`config.mk`:
```
export PLATFORM = ihp-sg13g2
export DESIGN_NAME = video_timing_gen_flat
export DESIGN_NICKNAME = d
export VERILOG_FILES = /design/src/rtl/vga_timing_pkg.sv /design/src/rtl/video_timing_gen_if.sv /design/src/rtl/video_timing_gen_wrap_counter.sv /design/src/rtl/video_timing_gen.sv /design/src/flat_wrapper.sv
export SDC_FILE = /design/constraint.sdc
export NUM_CORES = 1
export LEC_CHECK = 0
export ABC_AREA = 0
export BUFFER_PORTS_ARGS = -buffer_cell sg13g2_buf_2
export CAP_MARGIN = 20
export CORE_MARGIN = 17
export CORE_UTILIZATION = 45
export DETAILED_ROUTE_END_ITERATION = 8
export PLACE_DENSITY = 0.7
export SLEW_MARGIN = 20
export SYNTH_ARGS = -nofsm -noshare
export SYNTH_HDL_FRONTEND = slang
export SYNTH_HIERARCHICAL = 1
export SYNTH_SLANG_ARGS = --single-unit
```
`constraint.sdc`:
```
create_clock -name clk -period 3.5 [get_ports clk]
set_input_delay 0.175 -clock clk [delete_from_list [all_inputs] [get_ports clk]]
set_output_delay 0.175 -clock clk [all_outputs]
set_load 0.005 [all_outputs]
```
`src/rtl/vga_timing_pkg.sv`:
```
// Shared VGA 640x480@60 timing constants, shared with the scaler and frame-buffer logic.
// Frame and line totals are derived at elaboration.
package vga_timing_pkg;
  localparam int VGA_H_ACTIVE = 640;
  localparam int VGA_H_FP     = 16;
  localparam int VGA_H_SYNC   = 96;
  localparam int VGA_H_BP     = 48;
  localparam int VGA_V_ACTIVE = 480;
  localparam int VGA_V_FP     = 10;
  localparam int VGA_V_SYNC   = 2;
  localparam int VGA_V_BP     = 33;

  localparam int VGA_H_TOTAL = VGA_H_ACTIVE + VGA_H_FP + VGA_H_SYNC + VGA_H_BP;
  localparam int VGA_V_TOTAL = VGA_V_ACTIVE + VGA_V_FP + VGA_V_SYNC + VGA_V_BP;

  typedef logic [11:0] cnt_t;

  function automatic cnt_t to_cnt(input int v);
    return cnt_t'(v);
  endfunction
endpackage

```
`src/rtl/video_timing_gen_if.sv`:
```
// Raster timing bundle: syncs, active-area flag, counters and frame-start strobe.
// master drives, slave (scaler, frame buffer) observes.
interface video_timing_gen_if;
  import vga_timing_pkg::*;

  logic horiz_sync;
  logic vert_sync;
  logic video_on;
  cnt_t pixel_row;
  cnt_t pixel_column;
  logic frame_start;

  modport master (
    output horiz_sync, vert_sync, video_on, pixel_row, pixel_column, frame_start
  );
  modport slave (
    input horiz_sync, vert_sync, video_on, pixel_row, pixel_column, frame_start
  );
endinterface

```
`src/rtl/video_timing_gen_wrap_counter.sv`:
```
// Modulo counter with enable; cnt_d_o exposes the next value so callers can register
// outputs that line up with the counter. wrap_o is high on the edge that returns to 0.
module wrap_counter
  import vga_timing_pkg::*;
#(
  parameter cnt_t MODULUS = cnt_t'(VGA_H_TOTAL),
  parameter cnt_t RST_VAL = cnt_t'(VGA_H_TOTAL - 1)
) (
  input  logic clk,
  input  logic reset,
  input  logic inc_i,
  output cnt_t cnt_o,
  output cnt_t cnt_d_o,
  output logic wrap_o
);
  cnt_t cnt_q;
  cnt_t cnt_d;

  always_comb begin
    wrap_o = inc_i && (cnt_q == MODULUS - 12'd1);
    cnt_d  = cnt_q;
    if (reset) begin
      cnt_d = RST_VAL;
    end else if (wrap_o) begin
      cnt_d = '0;
    end else if (inc_i) begin
      cnt_d = cnt_q + 12'd1;
    end
  end

  always_ff @(posedge clk) begin
    if (reset) begin
      cnt_q <= RST_VAL;
    end else begin
      cnt_q <= cnt_d;
    end
  end

  assign cnt_o   = cnt_q;
  assign cnt_d_o = cnt_d;
endmodule

```
`src/rtl/video_timing_gen.sv`:
```
// Raster timing generator: every output is a register updated on the same pix_en edge
// as the counters, so syncs/video_on never skew against pixel_row/pixel_column.
module video_timing_gen
  import vga_timing_pkg::*;
#(
  parameter int H_ACTIVE = VGA_H_ACTIVE,
  parameter int H_FP     = VGA_H_FP,
  parameter int H_SYNC   = VGA_H_SYNC,
  parameter int H_BP     = VGA_H_BP,
  parameter int V_ACTIVE = VGA_V_ACTIVE,
  parameter int V_FP     = VGA_V_FP,
  parameter int V_SYNC   = VGA_V_SYNC,
  parameter int V_BP     = VGA_V_BP
) (
  input  logic               clk,
  input  logic               reset,
  input  logic               pix_en,
  video_timing_gen_if.master vid
);
  localparam cnt_t H_TOTAL  = to_cnt(H_ACTIVE + H_FP + H_SYNC + H_BP);
  localparam cnt_t V_TOTAL  = to_cnt(V_ACTIVE + V_FP + V_SYNC + V_BP);
  localparam cnt_t H_ACT    = to_cnt(H_ACTIVE);
  localparam cnt_t V_ACT    = to_cnt(V_ACTIVE);
  localparam cnt_t HS_START = to_cnt(H_ACTIVE + H_FP);
  localparam cnt_t HS_END   = to_cnt(H_ACTIVE + H_FP + H_SYNC);
  localparam cnt_t VS_START = to_cnt(V_ACTIVE + V_FP);
  localparam cnt_t VS_END   = to_cnt(V_ACTIVE + V_FP + V_SYNC);

  cnt_t col_q, col_d, row_q, row_d;
  logic col_wrap, row_wrap;
  logic video_on_q, video_on_d;
  logic hsync_q, hsync_d;
  logic vsync_q, vsync_d;
  logic frame_start_q;

  wrap_counter #(
    .MODULUS (H_TOTAL),
    .RST_VAL (H_TOTAL - 12'd1)
  ) u_col_cnt (
    .clk     (clk),
    .reset   (reset),
    .inc_i   (pix_en),
    .cnt_o   (col_q),
    .cnt_d_o (col_d),
    .wrap_o  (col_wrap)
  );

  wrap_counter #(
    .MODULUS (V_TOTAL),
    .RST_VAL (V_TOTAL - 12'd1)
  ) u_row_cnt (
    .clk     (clk),
    .reset   (reset),
    .inc_i   (col_wrap),
    .cnt_o   (row_q),
    .cnt_d_o (row_d),
    .wrap_o  (row_wrap)
  );

  // Decode from the counters' next values so the registered flags match them.
  always_comb begin
    video_on_d = (col_d < H_ACT) && (row_d < V_ACT);
    hsync_d    = !((col_d >= HS_START) && (col_d < HS_END));
    vsync_d    = !((row_d >= VS_START) && (row_d < VS_END));
  end

  always_ff @(posedge clk) begin
    if (reset) begin
      video_on_q    <= 1'b0;
      hsync_q       <= 1'b1;
      vsync_q       <= 1'b1;
      frame_start_q <= 1'b0;
    end else begin
      // (0,0) is only reachable by both counters wrapping on an enabled edge.
      frame_start_q <= row_wrap;
      if (pix_en) begin
        video_on_q <= video_on_d;
        hsync_q    <= hsync_d;
        vsync_q    <= vsync_d;
      end
    end
  end

  assign vid.pixel_column = col_q;
  assign vid.pixel_row    = row_q;
  assign vid.video_on     = video_on_q;
  assign vid.horiz_sync   = hsync_q;
  assign vid.vert_sync    = vsync_q;
  assign vid.frame_start  = frame_start_q;
endmodule

```
`src/flat_wrapper.sv`:
```
// flat-port wrapper written by rule: the top's interface ports become plain ports
module video_timing_gen_flat import vga_timing_pkg::*;
#(
  parameter int H_ACTIVE = VGA_H_ACTIVE,
  parameter int H_FP     = VGA_H_FP,
  parameter int H_SYNC   = VGA_H_SYNC,
  parameter int H_BP     = VGA_H_BP,
  parameter int V_ACTIVE = VGA_V_ACTIVE,
  parameter int V_FP     = VGA_V_FP,
  parameter int V_SYNC   = VGA_V_SYNC,
  parameter int V_BP     = VGA_V_BP
)
  (clk, reset, pix_en, vid_horiz_sync, vid_vert_sync, vid_video_on, vid_pixel_row, vid_pixel_column, vid_frame_start);
  video_timing_gen_if vid_i ();
  input  logic clk;
  input  logic reset;
  input  logic pix_en;
  output wire logic [$bits(vid_i.horiz_sync)-1:0] vid_horiz_sync;
  output wire logic [$bits(vid_i.vert_sync)-1:0] vid_vert_sync;
  output wire logic [$bits(vid_i.video_on)-1:0] vid_video_on;
  output wire logic [$bits(vid_i.pixel_row)-1:0] vid_pixel_row;
  output wire logic [$bits(vid_i.pixel_column)-1:0] vid_pixel_column;
  output wire logic [$bits(vid_i.frame_start)-1:0] vid_frame_start;
  assign vid_horiz_sync = vid_i.horiz_sync;
  assign vid_vert_sync = vid_i.vert_sync;
  assign vid_video_on = vid_i.video_on;
  assign vid_pixel_row = vid_i.pixel_row;
  assign vid_pixel_column = vid_i.pixel_column;
  assign vid_frame_start = vid_i.frame_start;
  video_timing_gen #(.H_ACTIVE(H_ACTIVE), .H_FP(H_FP), .H_SYNC(H_SYNC), .H_BP(H_BP), .V_ACTIVE(V_ACTIVE), .V_FP(V_FP), .V_SYNC(V_SYNC), .V_BP(V_BP)) u_core (.clk(clk), .reset(reset), .pix_en(pix_en), .vid(vid_i));
endmodule
```
`ihp-sg13g2_excerpts/config.mk`:
```
# From ihp-sg13g2/config.mk (excerpt)
# A value set with ?= is a default, which the design's own settings replace.
export DONT_USE_CELLS += \
sg13g2_lgcp_1 \
sg13g2_sighold \
sg13g2_slgcp_1 \
sg13g2_dfrbp_2
export IO_PLACER_V ?= Metal2
export IO_PLACER_H ?= Metal3
export MIN_ROUTING_LAYER    ?= Metal2
export MAX_ROUTING_LAYER    ?= Metal5
```
`ihp-sg13g2_excerpts/tech.lef`:
```
# From ihp-sg13g2/lef/sg13g2_tech.lef (excerpt)
LAYER Metal2
  TYPE ROUTING ;
  DIRECTION VERTICAL ;
  PITCH 0.48 ;
  WIDTH 0.20 ;
END Metal2
LAYER Metal3
  TYPE ROUTING ;
  DIRECTION HORIZONTAL ;
  PITCH 0.42 ;
  WIDTH 0.20 ;
END Metal3
LAYER Metal4
  TYPE ROUTING ;
  DIRECTION VERTICAL ;
  PITCH 0.48 ;
  WIDTH 0.20 ;
END Metal4
LAYER Metal5
  TYPE ROUTING ;
  DIRECTION HORIZONTAL ;
  PITCH 0.42 ;
  WIDTH 0.20 ;
END Metal5
# From ihp-sg13g2/lef/sg13g2_stdcell.lef (excerpt)
SITE CoreSite
  CLASS CORE ;
  SIZE 0.48 BY 3.78 ;
END CoreSite
```
`ihp-sg13g2_excerpts/setRC.tcl`:
```
# From ihp-sg13g2/setRC.tcl (excerpt)
# Resistance in kohm and capacitance in pF, per um of wire. Final timing uses extracted values instead.
set_layer_rc -layer Metal2 -resistance 2.53519E-03 -capacitance 1.69121E-04
set_layer_rc -layer Metal3 -resistance 1.54329E-03 -capacitance 1.82832E-04
set_layer_rc -layer Metal4 -resistance 6.31424E-04 -capacitance 1.66454E-04
set_layer_rc -layer Metal5 -resistance 6.84051E-04 -capacitance 8.57431E-05
set_wire_rc -signal -resistance 2.07259E-03 -capacitance 1.73072E-04
set_wire_rc -clock -resistance 2.48603E-03 -capacitance 1.44812E-04
```
`ihp-sg13g2_excerpts/cells.lib`:
```
/* An excerpt, not the whole library; the values are those that the flow read. It holds, for a
   selection of cell families, the type with the most total area after synthesis (run 1). Some cells
   of the worst setup path after layout (run 1) are included. Delay tables are given for some arcs
   of that path, cut to the rows and columns near its slews and loads. Other cells, attributes and
   tables are omitted. */
/* ihp-sg13g2/lib/sg13g2_stdcell_typ_1p20V_25C.lib */
library (sg13g2_stdcell_typ_1p20V_25C) {
  delay_model : table_lookup;
  capacitive_load_unit (1,pf);
  leakage_power_unit : "1pW";
  time_unit : "1ns";
  voltage_unit : "1V";
  input_threshold_pct_fall : 50;
  input_threshold_pct_rise : 50;
  nom_temperature : 25;
  nom_voltage : 1.2;
  output_threshold_pct_fall : 50;
  output_threshold_pct_rise : 50;
  slew_lower_threshold_pct_fall : 20;
  slew_lower_threshold_pct_rise : 20;
  slew_upper_threshold_pct_fall : 80;
  slew_upper_threshold_pct_rise : 80;
  operating_conditions (sg13g2_stdcell_typ_1p20V_25C) {
    process : 1;
    temperature : 25;
    voltage : 1.2;
  }
  lu_table_template (TIMING_DELAY_7x7ds1) {
    variable_1 : input_net_transition;
    variable_2 : total_output_net_capacitance;
  }
  cell (sg13g2_and3_1) {
    area : 12.7008;
    pin (X) {
      direction : "output";
      function : "(A*B*C)";
      timing () {
        related_pin : "C";
        timing_sense : positive_unate;
        timing_type : combinational;
        cell_rise (TIMING_DELAY_7x7ds1) {
          index_1 ("0.0186, 0.0966");
          index_2 ("0.0234, 0.039, 0.0648");
          values ( \
            "0.178324, 0.22243, 0.294124", \
            "0.208011, 0.252019, 0.323793" \
          );
        }
      }
    }
    pin (A) {
      direction : "input";
      capacitance : 0.00253572;
      rise_capacitance : 0.0025286;
      fall_capacitance : 0.00254283;
    }
    pin (B) {
      direction : "input";
      capacitance : 0.00251441;
      rise_capacitance : 0.00255653;
      fall_capacitance : 0.00247229;
    }
    pin (C) {
      direction : "input";
      capacitance : 0.00252248;
      rise_capacitance : 0.00257661;
      fall_capacitance : 0.00246835;
    }
  }
  cell (sg13g2_dfrbpq_1) {
    area : 48.9888;
    cell_leakage_power : 510.516;
    pin (Q) {
      direction : "output";
      function : "IQ";
      timing () {
        related_pin : "CLK";
        timing_sense : non_unate;
        timing_type : rising_edge;
        cell_rise (TIMING_DELAY_7x7ds1) {
          index_1 ("0.0186, 0.0966");
          index_2 ("0.001, 0.0234, 0.039");
          values ( \
            "0.156312, 0.221556, 0.264872", \
            "0.193883, 0.259702, 0.303134" \
          );
        }
      }
    }
    pin (CLK) {
      direction : "input";
      capacitance : 0.00276968;
      rise_capacitance : 0.00296935;
      fall_capacitance : 0.00253673;
    }
    pin (D) {
      direction : "input";
      capacitance : 0.00141962;
      rise_capacitance : 0.00140953;
      fall_capacitance : 0.00142972;
    }
    pin (RESET_B) {
      direction : "input";
      capacitance : 0.00508666;
      rise_capacitance : 0.00509659;
      fall_capacitance : 0.00507838;
    }
    ff (IQ,IQN) {
      clear : "RESET_B'";
      clocked_on : "CLK";
      next_state : "D";
    }
  }
  cell (sg13g2_nand4_1) {
    area : 10.8864;
    pin (Y) {
      direction : "output";
      function : "!(A*B*C*D)";
      timing () {
        related_pin : "C";
        timing_sense : negative_unate;
        timing_type : combinational;
        cell_fall (TIMING_DELAY_7x7ds1) {
          index_1 ("0.0186, 0.0966");
          index_2 ("0.001, 0.0234, 0.039");
          values ( \
            "0.0791897, 0.257114, 0.379621", \
            "0.10484, 0.287102, 0.410026" \
          );
        }
      }
    }
    pin (A) {
      direction : "input";
      capacitance : 0.00287103;
      rise_capacitance : 0.00290247;
      fall_capacitance : 0.00283958;
    }
    pin (B) {
      direction : "input";
      capacitance : 0.00301034;
      rise_capacitance : 0.00310698;
      fall_capacitance : 0.00291369;
    }
    pin (C) {
      direction : "input";
      capacitance : 0.00302907;
      rise_capacitance : 0.00313842;
      fall_capacitance : 0.00291972;
    }
    pin (D) {
      direction : "input";
      capacitance : 0.00299934;
      rise_capacitance : 0.00312127;
      fall_capacitance : 0.00287742;
    }
  }
  cell (sg13g2_nor2_1) {
    area : 7.2576;
    cell_leakage_power : 82.9235;
    pin (Y) {
      direction : "output";
      function : "!(A+B)";
      timing () {
        related_pin : "B";
        timing_sense : negative_unate;
        timing_type : combinational;
        cell_rise (TIMING_DELAY_7x7ds1) {
          index_1 ("0.0186, 0.0966, 0.174");
          index_2 ("0.001, 0.0234, 0.039");
          values ( \
            "0.0354437, 0.167884, 0.257977", \
            "0.0583183, 0.203188, 0.293381", \
            "0.0706742, 0.236449, 0.327929" \
          );
        }
      }
    }
    pin (A) {
      direction : "input";
      capacitance : 0.00304068;
      rise_capacitance : 0.00301218;
      fall_capacitance : 0.00306918;
    }
    pin (B) {
      direction : "input";
      capacitance : 0.00291906;
      rise_capacitance : 0.00299277;
      fall_capacitance : 0.00284534;
    }
  }
  cell (sg13g2_o21ai_1) {
    area : 9.072;
    cell_leakage_power : 126.64;
    pin (Y) {
      direction : "output";
      function : "!((A1+A2)*B1)";
    }
    pin (A1) {
      direction : "input";
      capacitance : 0.00337155;
      rise_capacitance : 0.00346418;
      fall_capacitance : 0.00327892;
    }
    pin (A2) {
      direction : "input";
      capacitance : 0.0033406;
      rise_capacitance : 0.00352754;
      fall_capacitance : 0.00315366;
    }
    pin (B1) {
      direction : "input";
      capacitance : 0.00320963;
      rise_capacitance : 0.00329962;
      fall_capacitance : 0.00311964;
    }
  }
  cell (sg13g2_xnor2_1) {
    area : 14.5152;
    cell_leakage_power : 194.767;
    pin (Y) {
      direction : "output";
      function : "!(A^B)";
      timing () {
        related_pin : "B";
        timing_sense : non_unate;
        timing_type : combinational;
        cell_rise (TIMING_DELAY_7x7ds1) {
          index_1 ("0.0966, 0.174, 0.3294");
          index_2 ("0.001, 0.0234, 0.039");
          values ( \
            "0.0754391, 0.216223, 0.306536", \
            "0.0931871, 0.250497, 0.341779", \
            "0.117208, 0.310498, 0.410206" \
          );
        }
      }
    }
    pin (A) {
      direction : "input";
      capacitance : 0.00562179;
      rise_capacitance : 0.00565498;
      fall_capacitance : 0.0055886;
    }
    pin (B) {
      direction : "input";
      capacitance : 0.00508831;
      rise_capacitance : 0.00510961;
      fall_capacitance : 0.00506701;
    }
  }
}
```
# The excerpt's cells in the synthesized netlist (run 1)
[synth_cells_by_type]
columns = ["cell", "count", "area_um2"]
rows = [
  ["dfrbpq_1", 28, 1371.7],
  ["nor2_1", 28, 203.2],
  ["xnor2_1", 10, 145.2],
  ["o21ai_1", 13, 117.9],
  ["nand4_1", 8, 87.1],
  ["and3_1", 2, 25.4],
  ["types not in the excerpt (24)", 91, 918.0],
  ["total", 180, 2868.5],
]

# Cell delays on the worst setup path of the routed design (run 1)
# Loads are pin plus wire capacitance. Wire resistance can move a delay away from a plain table lookup.
[layout_launch]
kind = "flip-flop to flip-flop"
launch_clock_arrival_ns = 0.1970
[layout_path_arcs]
columns = ["cell", "pins", "edges", "wire_delay_in_ns", "input_transition_ns", "load_cap_pF", "cell_delay_ns"]
rows = [
  ["dfrbpq_1", "CLK->Q", "rise->rise", 0.0000, 0.0492, 0.0190, 0.2234],
  ["and4_1", "D->X", "rise->rise", 0.0003, 0.0846, 0.0148, 0.2144],
  ["and3_1", "C->X", "rise->rise", 0.0001, 0.0827, 0.0235, 0.2029],
  ["and2_1", "A->X", "rise->rise", 0.0003, 0.1078, 0.0246, 0.1745],
  ["nand4_1", "B->Y", "rise->fall", 0.0004, 0.1081, 0.0237, 0.2876],
  ["nor4_1", "B->Y", "fall->rise", 0.0002, 0.2851, 0.0064, 0.2377],
  ["xnor2_1", "B->Y", "rise->rise", 0.0001, 0.1900, 0.0106, 0.1645],
  ["nor2_1", "B->Y", "rise->fall", 0.0001, 0.1352, 0.0106, 0.0867],
  ["nor2_1", "B->Y", "fall->rise", 0.0001, 0.0661, 0.0051, 0.0750],
  ["nand4_1", "C->Y", "rise->fall", 0.0000, 0.0666, 0.0048, 0.1257],
  ["o21ai_1", "A1->Y", "fall->rise", 0.0000, 0.0948, 0.0030, 0.1089],
]
[layout_path_end]
arrival_ns = 2.0999
required_time_ns = 3.5718
setup_slack_ns = 1.4719

==> metrics.csv, run 1 <==
metric;value;unit
status;completed;
PortBufs;30;
DIE HEIGHT;113;um
DRT Pass-1 Iters;4;
most frequent cells in the layout;buf_2, nor2_1, dfrbpq_1, tiehi, o21ai_1;
share of layout cells above drive strength 1;16.5;%
CTS tree;done;
Min-Delay Path Class;in2reg;
CP Class;reg2reg;
Via Count;1280;
Leakage;0.176;uW
Worst Setup End Kind;flop;
Critical Path RT;3570;ps
largest net degree at the start of global routing;9;
Synthesis Warnings;6;
Layout Nets;241;
initial antenna violation count;0;
Post-DP HPWL;3.84;mm
RSZ-0062 raised after global routing;false;
global-route wire length before repair;7.92;mm
clk_skew;5.67;ps
Initial Utilization;47.4;%
GRT overflow;0;
CTS clk-pin slew, worst paths;50;ps
# IOs;31;
r2r worst-path depth;10;
period utilization;57.9;%
worst r2r src;u_core/u_col_cnt/cnt_o[1]$_SDFF_PP1_;
Core Area;5950;um^2
worst path arrival time;2100;ps
vias in the first global route;1333;
DR DRC count;0;
reported max-cap violation count;0;
WL Metal2;2.75;mm
Max-slew headroom;88.2;%
RD Place Congestion;0.472;
Final Hold Vio Count;0;
pwr dens;201;nW/um^2
Die ar.;12800;um^2
num tapcells;0;
placed inst area;3260;um^2
hold_sp;reset;
Num CTS Buffers;5;
max-fanout violation count;0;
worst hold path cell count;2;
design area;3340;um^2
Cells after Synth;175;
total number of placement rows;20;
post-synth design cell area;2820;um^2
FF-to-FF setup slack;1470;ps
Avg Inst Size Synth;16.1;um^2
CTS Sinks;28;
CP Max Fanout;6;
Layout Utilization;56.1;%
WL per Instance;20.6;um
commonest non-fill, non-tap cell in the layout;buf_2;
fmax;0.493;GHz
clock latency on the worst-skew pair;200;ps
R2R Path End;u_core/vid.video_on$_SDFFE_PP0P_;
Via density;5.42;
total track usage;5.58;%
Fin Setup TNS;0;ps
Hold Buf Count CTS;0;
Filler cells;342;
Metal3 Routed Length;2.08;mm
Area Growth Syn to Fin;18.2;%
Final Slew Violations;0;
WL final;4.87;mm
Initial DRC Count;74;
final setup violating endpoints;0;
fin crit period;2030;ps
Worst Hold Path EP;u_core/u_col_cnt/cnt_o[10]$_SDFF_PP0_;
Setup Fix Bufs, Post-CTS;0;
Root Buffer;buf_4;
Routed Antenna Nets;0;
CTS resizes;0;
Metal4 wire length;41;um
DIE WIDTH;113;um
measured slew at the worst slew-check pin;295;ps
crit start category;flop;
Max VDD drop;1540;uV
number of diodes;0;
H-tree depth;2;
Max clock buf depth;2;
stage by stage:
stage               std cells  total power (uW)  hold WS (ps)  setup slack (ps)
detailed placement        231               559           289              1450
global route              236               701           154              1290
finish                    236               671           161              1470
floorplan                 200               528           228              1720
CTS                       236               677           153              1470
global placement          231               558           281              1540
cell type report:
type / count / area, um^2 / share of cell area [%]
tie cells: 28 / 203 / 6.09
repair buffers: 37 / 323 / 9.68
clock buffers: 5 / 72.6 / 2.18
flip-flops and latches: 28 / 1370 / 41.1
inverters: 10 / 54.4 / 1.63
multi-input cells: 128 / 1310 / 39.3
per-layer routing:
metal	GRT usage [%]	vias up	part of all wire (%)
Metal2	14.7	552	56
Metal5	0	-	0
Metal4	0	0	0.84
Metal3	8.34	10	43
Metal1	-	718	-
sequential cells by signal (all words and copies together) (netlist names):
register / cells
u_core/u_col_cnt/cnt_o: 12
u_core/u_row_cnt/cnt_o: 12
u_core/vid.horiz_sync: 1
u_core/vid.frame_start: 1
u_core/vid.video_on: 1
u_core/vid.vert_sync: 1
where the power goes:
part | switching [uW] | internal, uW
sequential | 16.3 | 445
clock | 65.6 | 52.9
combinational | 48.0 | 42.9
worst max-delay path, stage by stage, from the launching register on:
cell and delay (ps):
dfrbpq_1 220, and4_1 210, and3_1 200, and2_1 170, nand4_1 290, nor4_1 240, xnor2_1 160, nor2_1 90
nor2_1 80, nand4_1 130, o21ai_1 110
worst max-delay path by stage:
stage,start,endpoint,slack [ps],cells past startpoint
final,u_core/u_col_cnt/cnt_o[1]$_SDFF_PP1_,u_core/vid.video_on$_SDFFE_PP0P_,1470,10
after global routing,u_core/u_col_cnt/cnt_o[1]$_SDFF_PP1_,u_core/vid.video_on$_SDFFE_PP0P_,1290,10
after CTS,u_core/u_col_cnt/cnt_o[1]$_SDFF_PP1_,u_core/vid.video_on$_SDFFE_PP0P_,1470,10
after detailed placement,pix_en,u_core/vid.video_on$_SDFFE_PP0P_,1450,11
after global placement,pix_en,u_core/vid.video_on$_SDFFE_PP0P_,1540,11
after floorplan,u_core/u_col_cnt/cnt_o[1]$_SDFF_PP1_,u_core/vid.video_on$_SDFFE_PP0P_,1720,10
No activity file was read; power rests on OpenSTA's default activity.
==> run 2: changes to the inputs <==
PLACE_DENSITY = 0.73   (was 0.7)
clock period = 1.85 ns   (was 3.5 ns; I/O delays follow)
==> metrics.csv, run 2 (synthesis gave the netlist of run 1 again) <==
metric;value;unit
status;completed;
Via Count;1339;
Hold Buf Count CTS;0;
Core Area;5950;um^2
critical path cell sequence;nor4_1, and3_1, and2_2, nand4_1, buf_2, nor4_1, xnor2_1, nor2_1, nor2_1, nand4_1, o21ai_1;
Cells after DPL;237;
Critical Path RT;1920;ps
Min-Delay Path Class;in2reg;
measured slew at the worst slew-check pin;269;ps
Layout Nets;249;
Final Hold Vio Count;0;
Metal4 wire length;128;um
CTS tree;done;
DRT Pass-1 Iters;4;
fmax;0.575;GHz
Via density;5.49;
CP Class;reg2reg;
initial antenna violation count;0;
CTS clk-pin slew, worst paths;50;ps
WL Metal2;2.68;mm
worst path buffer plus inverter count;1;
Routed Antenna Nets;0;
DR DRC count;0;
WL final;4.81;mm
Final Slew Violations;0;
Post-DP HPWL;3.87;mm
H-tree depth;2;
Max-slew headroom;89.3;%
DIE WIDTH;113;um
total number of placement rows;20;
final setup violating endpoints;0;
Setup WS pre-CTS;11.2;ps
Worst Slack Setup Final;110;ps
vias in the first global route;1302;
most frequent cells in the layout;buf_2, nor2_1, tiehi;
Root Buffer;buf_4;
fin crit period;1740;ps
RSZ-0062 raised after global routing;false;
DIE HEIGHT;113;um
Max VDD drop;4500;uV
num tapcells;0;
Num CTS Buffers;5;
share of layout cells above drive strength 1;18.0;%
GRT overflow;0;
delay-heaviest family, CP;simple AND/OR/NAND/NOR gates;
Area Growth Syn to Fin;20.9;%
Max clock buf depth;2;
Layout Utilization;57.3;%
worst path arrival time;1810;ps
total track usage;5.49;%
WL per Instance;19.7;um
RD Place Congestion;0.474;
Initial DRC Count;56;
Initial Utilization;47.4;%
reported max-cap violation count;0;
Die ar.;12800;um^2
pwr dens;374;nW/um^2
Worst Setup End Kind;flop;
largest net degree at the start of global routing;9;
period utilization;94.1;%
CP max stage cell;dfrbpq_1;
CP Max Fanout;6;
Metal3 Routed Length;1.99;mm
global-route wire length before repair;7.80;mm
Leakage;0.167;uW
max-fanout violation count;0;
Fin Setup TNS;0;ps
clock latency on the worst-skew pair;200;ps
final cell count without fillers;244;
# IOs;31;
CTS Sinks;28;
design area;3410;um^2
PortBufs;30;
Worst path max stage delay;210;ps
commonest non-fill, non-tap cell in the layout;buf_2;
number of diodes;0;
clk_skew;2.72;ps
crit start category;flop;
placed inst area;3310;um^2
-- run 2: cell count changes in the layout (fill, tap and decap cells not counted) --
cell,delta
buf_1,+6
and2_1,-1
buf_2,+2
dfrbpq_1,-1
dfrbpq_2,+1
nor4_1,-1
nor4_2,+1
and2_2,+1
-- run 2: layer usage --
metal	global-route usage (%)	part of all wire, %
Metal2	14.4	56
Metal3	8.28	41
Metal4	0	2.7
Metal5	0	0
-- run 2: power by group --
part / switching (uW) / internal [uW]
Clock: 121 / 100
Combinational: 98.2 / 86.7
Sequential: 26.7 / 843
Total: 246 / 1030
-- run 2: worst register-to-register path: cells and delay by family, from the launching register on --
family / cells / stage delay (ps)
flip-flops: 1 / 210
XOR/XNOR: 1 / 140
AND/OR/NAND/NOR: 8 / 1020
buffers and inverters: 1 / 120
AO/OA/AOI/OAI: 1 / 110
-- run 2: worst paths after layout --
path	startpoint	end	slack (ps)	cells after the start
hold / removal	reset	u_core/u_col_cnt/cnt_o[11]$_SDFF_PP0_	80	2
setup / recovery	u_core/u_col_cnt/cnt_o[6]$_SDFF_PP0_	u_core/vid.video_on$_SDFFE_PP0P_	110	11
hold reg to reg	u_core/vid.video_on$_SDFFE_PP0P_	u_core/vid.video_on$_SDFFE_PP0P_	290	2
setup reg to reg	u_core/u_col_cnt/cnt_o[6]$_SDFF_PP0_	u_core/vid.video_on$_SDFFE_PP0P_	110	11
-- run 2: metrics by stage --
step                      hold slack (ps)  total power, uW
after floorplan                       145              998
after global placement                275             1060
after detailed placement              282             1060
after CTS                            84.1             1290
after global routing                 88.8             1330
final                                84.8             1280
-- run 2: repair_timing --
item,4_1_cts,5_1_grt
setup endpoints to repair,1,2
pin swaps,1,2
gates resized for setup,0,3
setup buffers,0,2
-- run 2: area by class of cell --
| class | count | area (um^2) |
|---|---|---|
| sequential | 28 | 1370 |
| tie | 28 | 203 |
| multi-input combinational | 128 | 1320 |
| timing repair buffer | 45 | 385 |
| clock buffer | 5 | 72.6 |
| inverter | 10 | 54.4 |
| fill | 355 | 2540 |
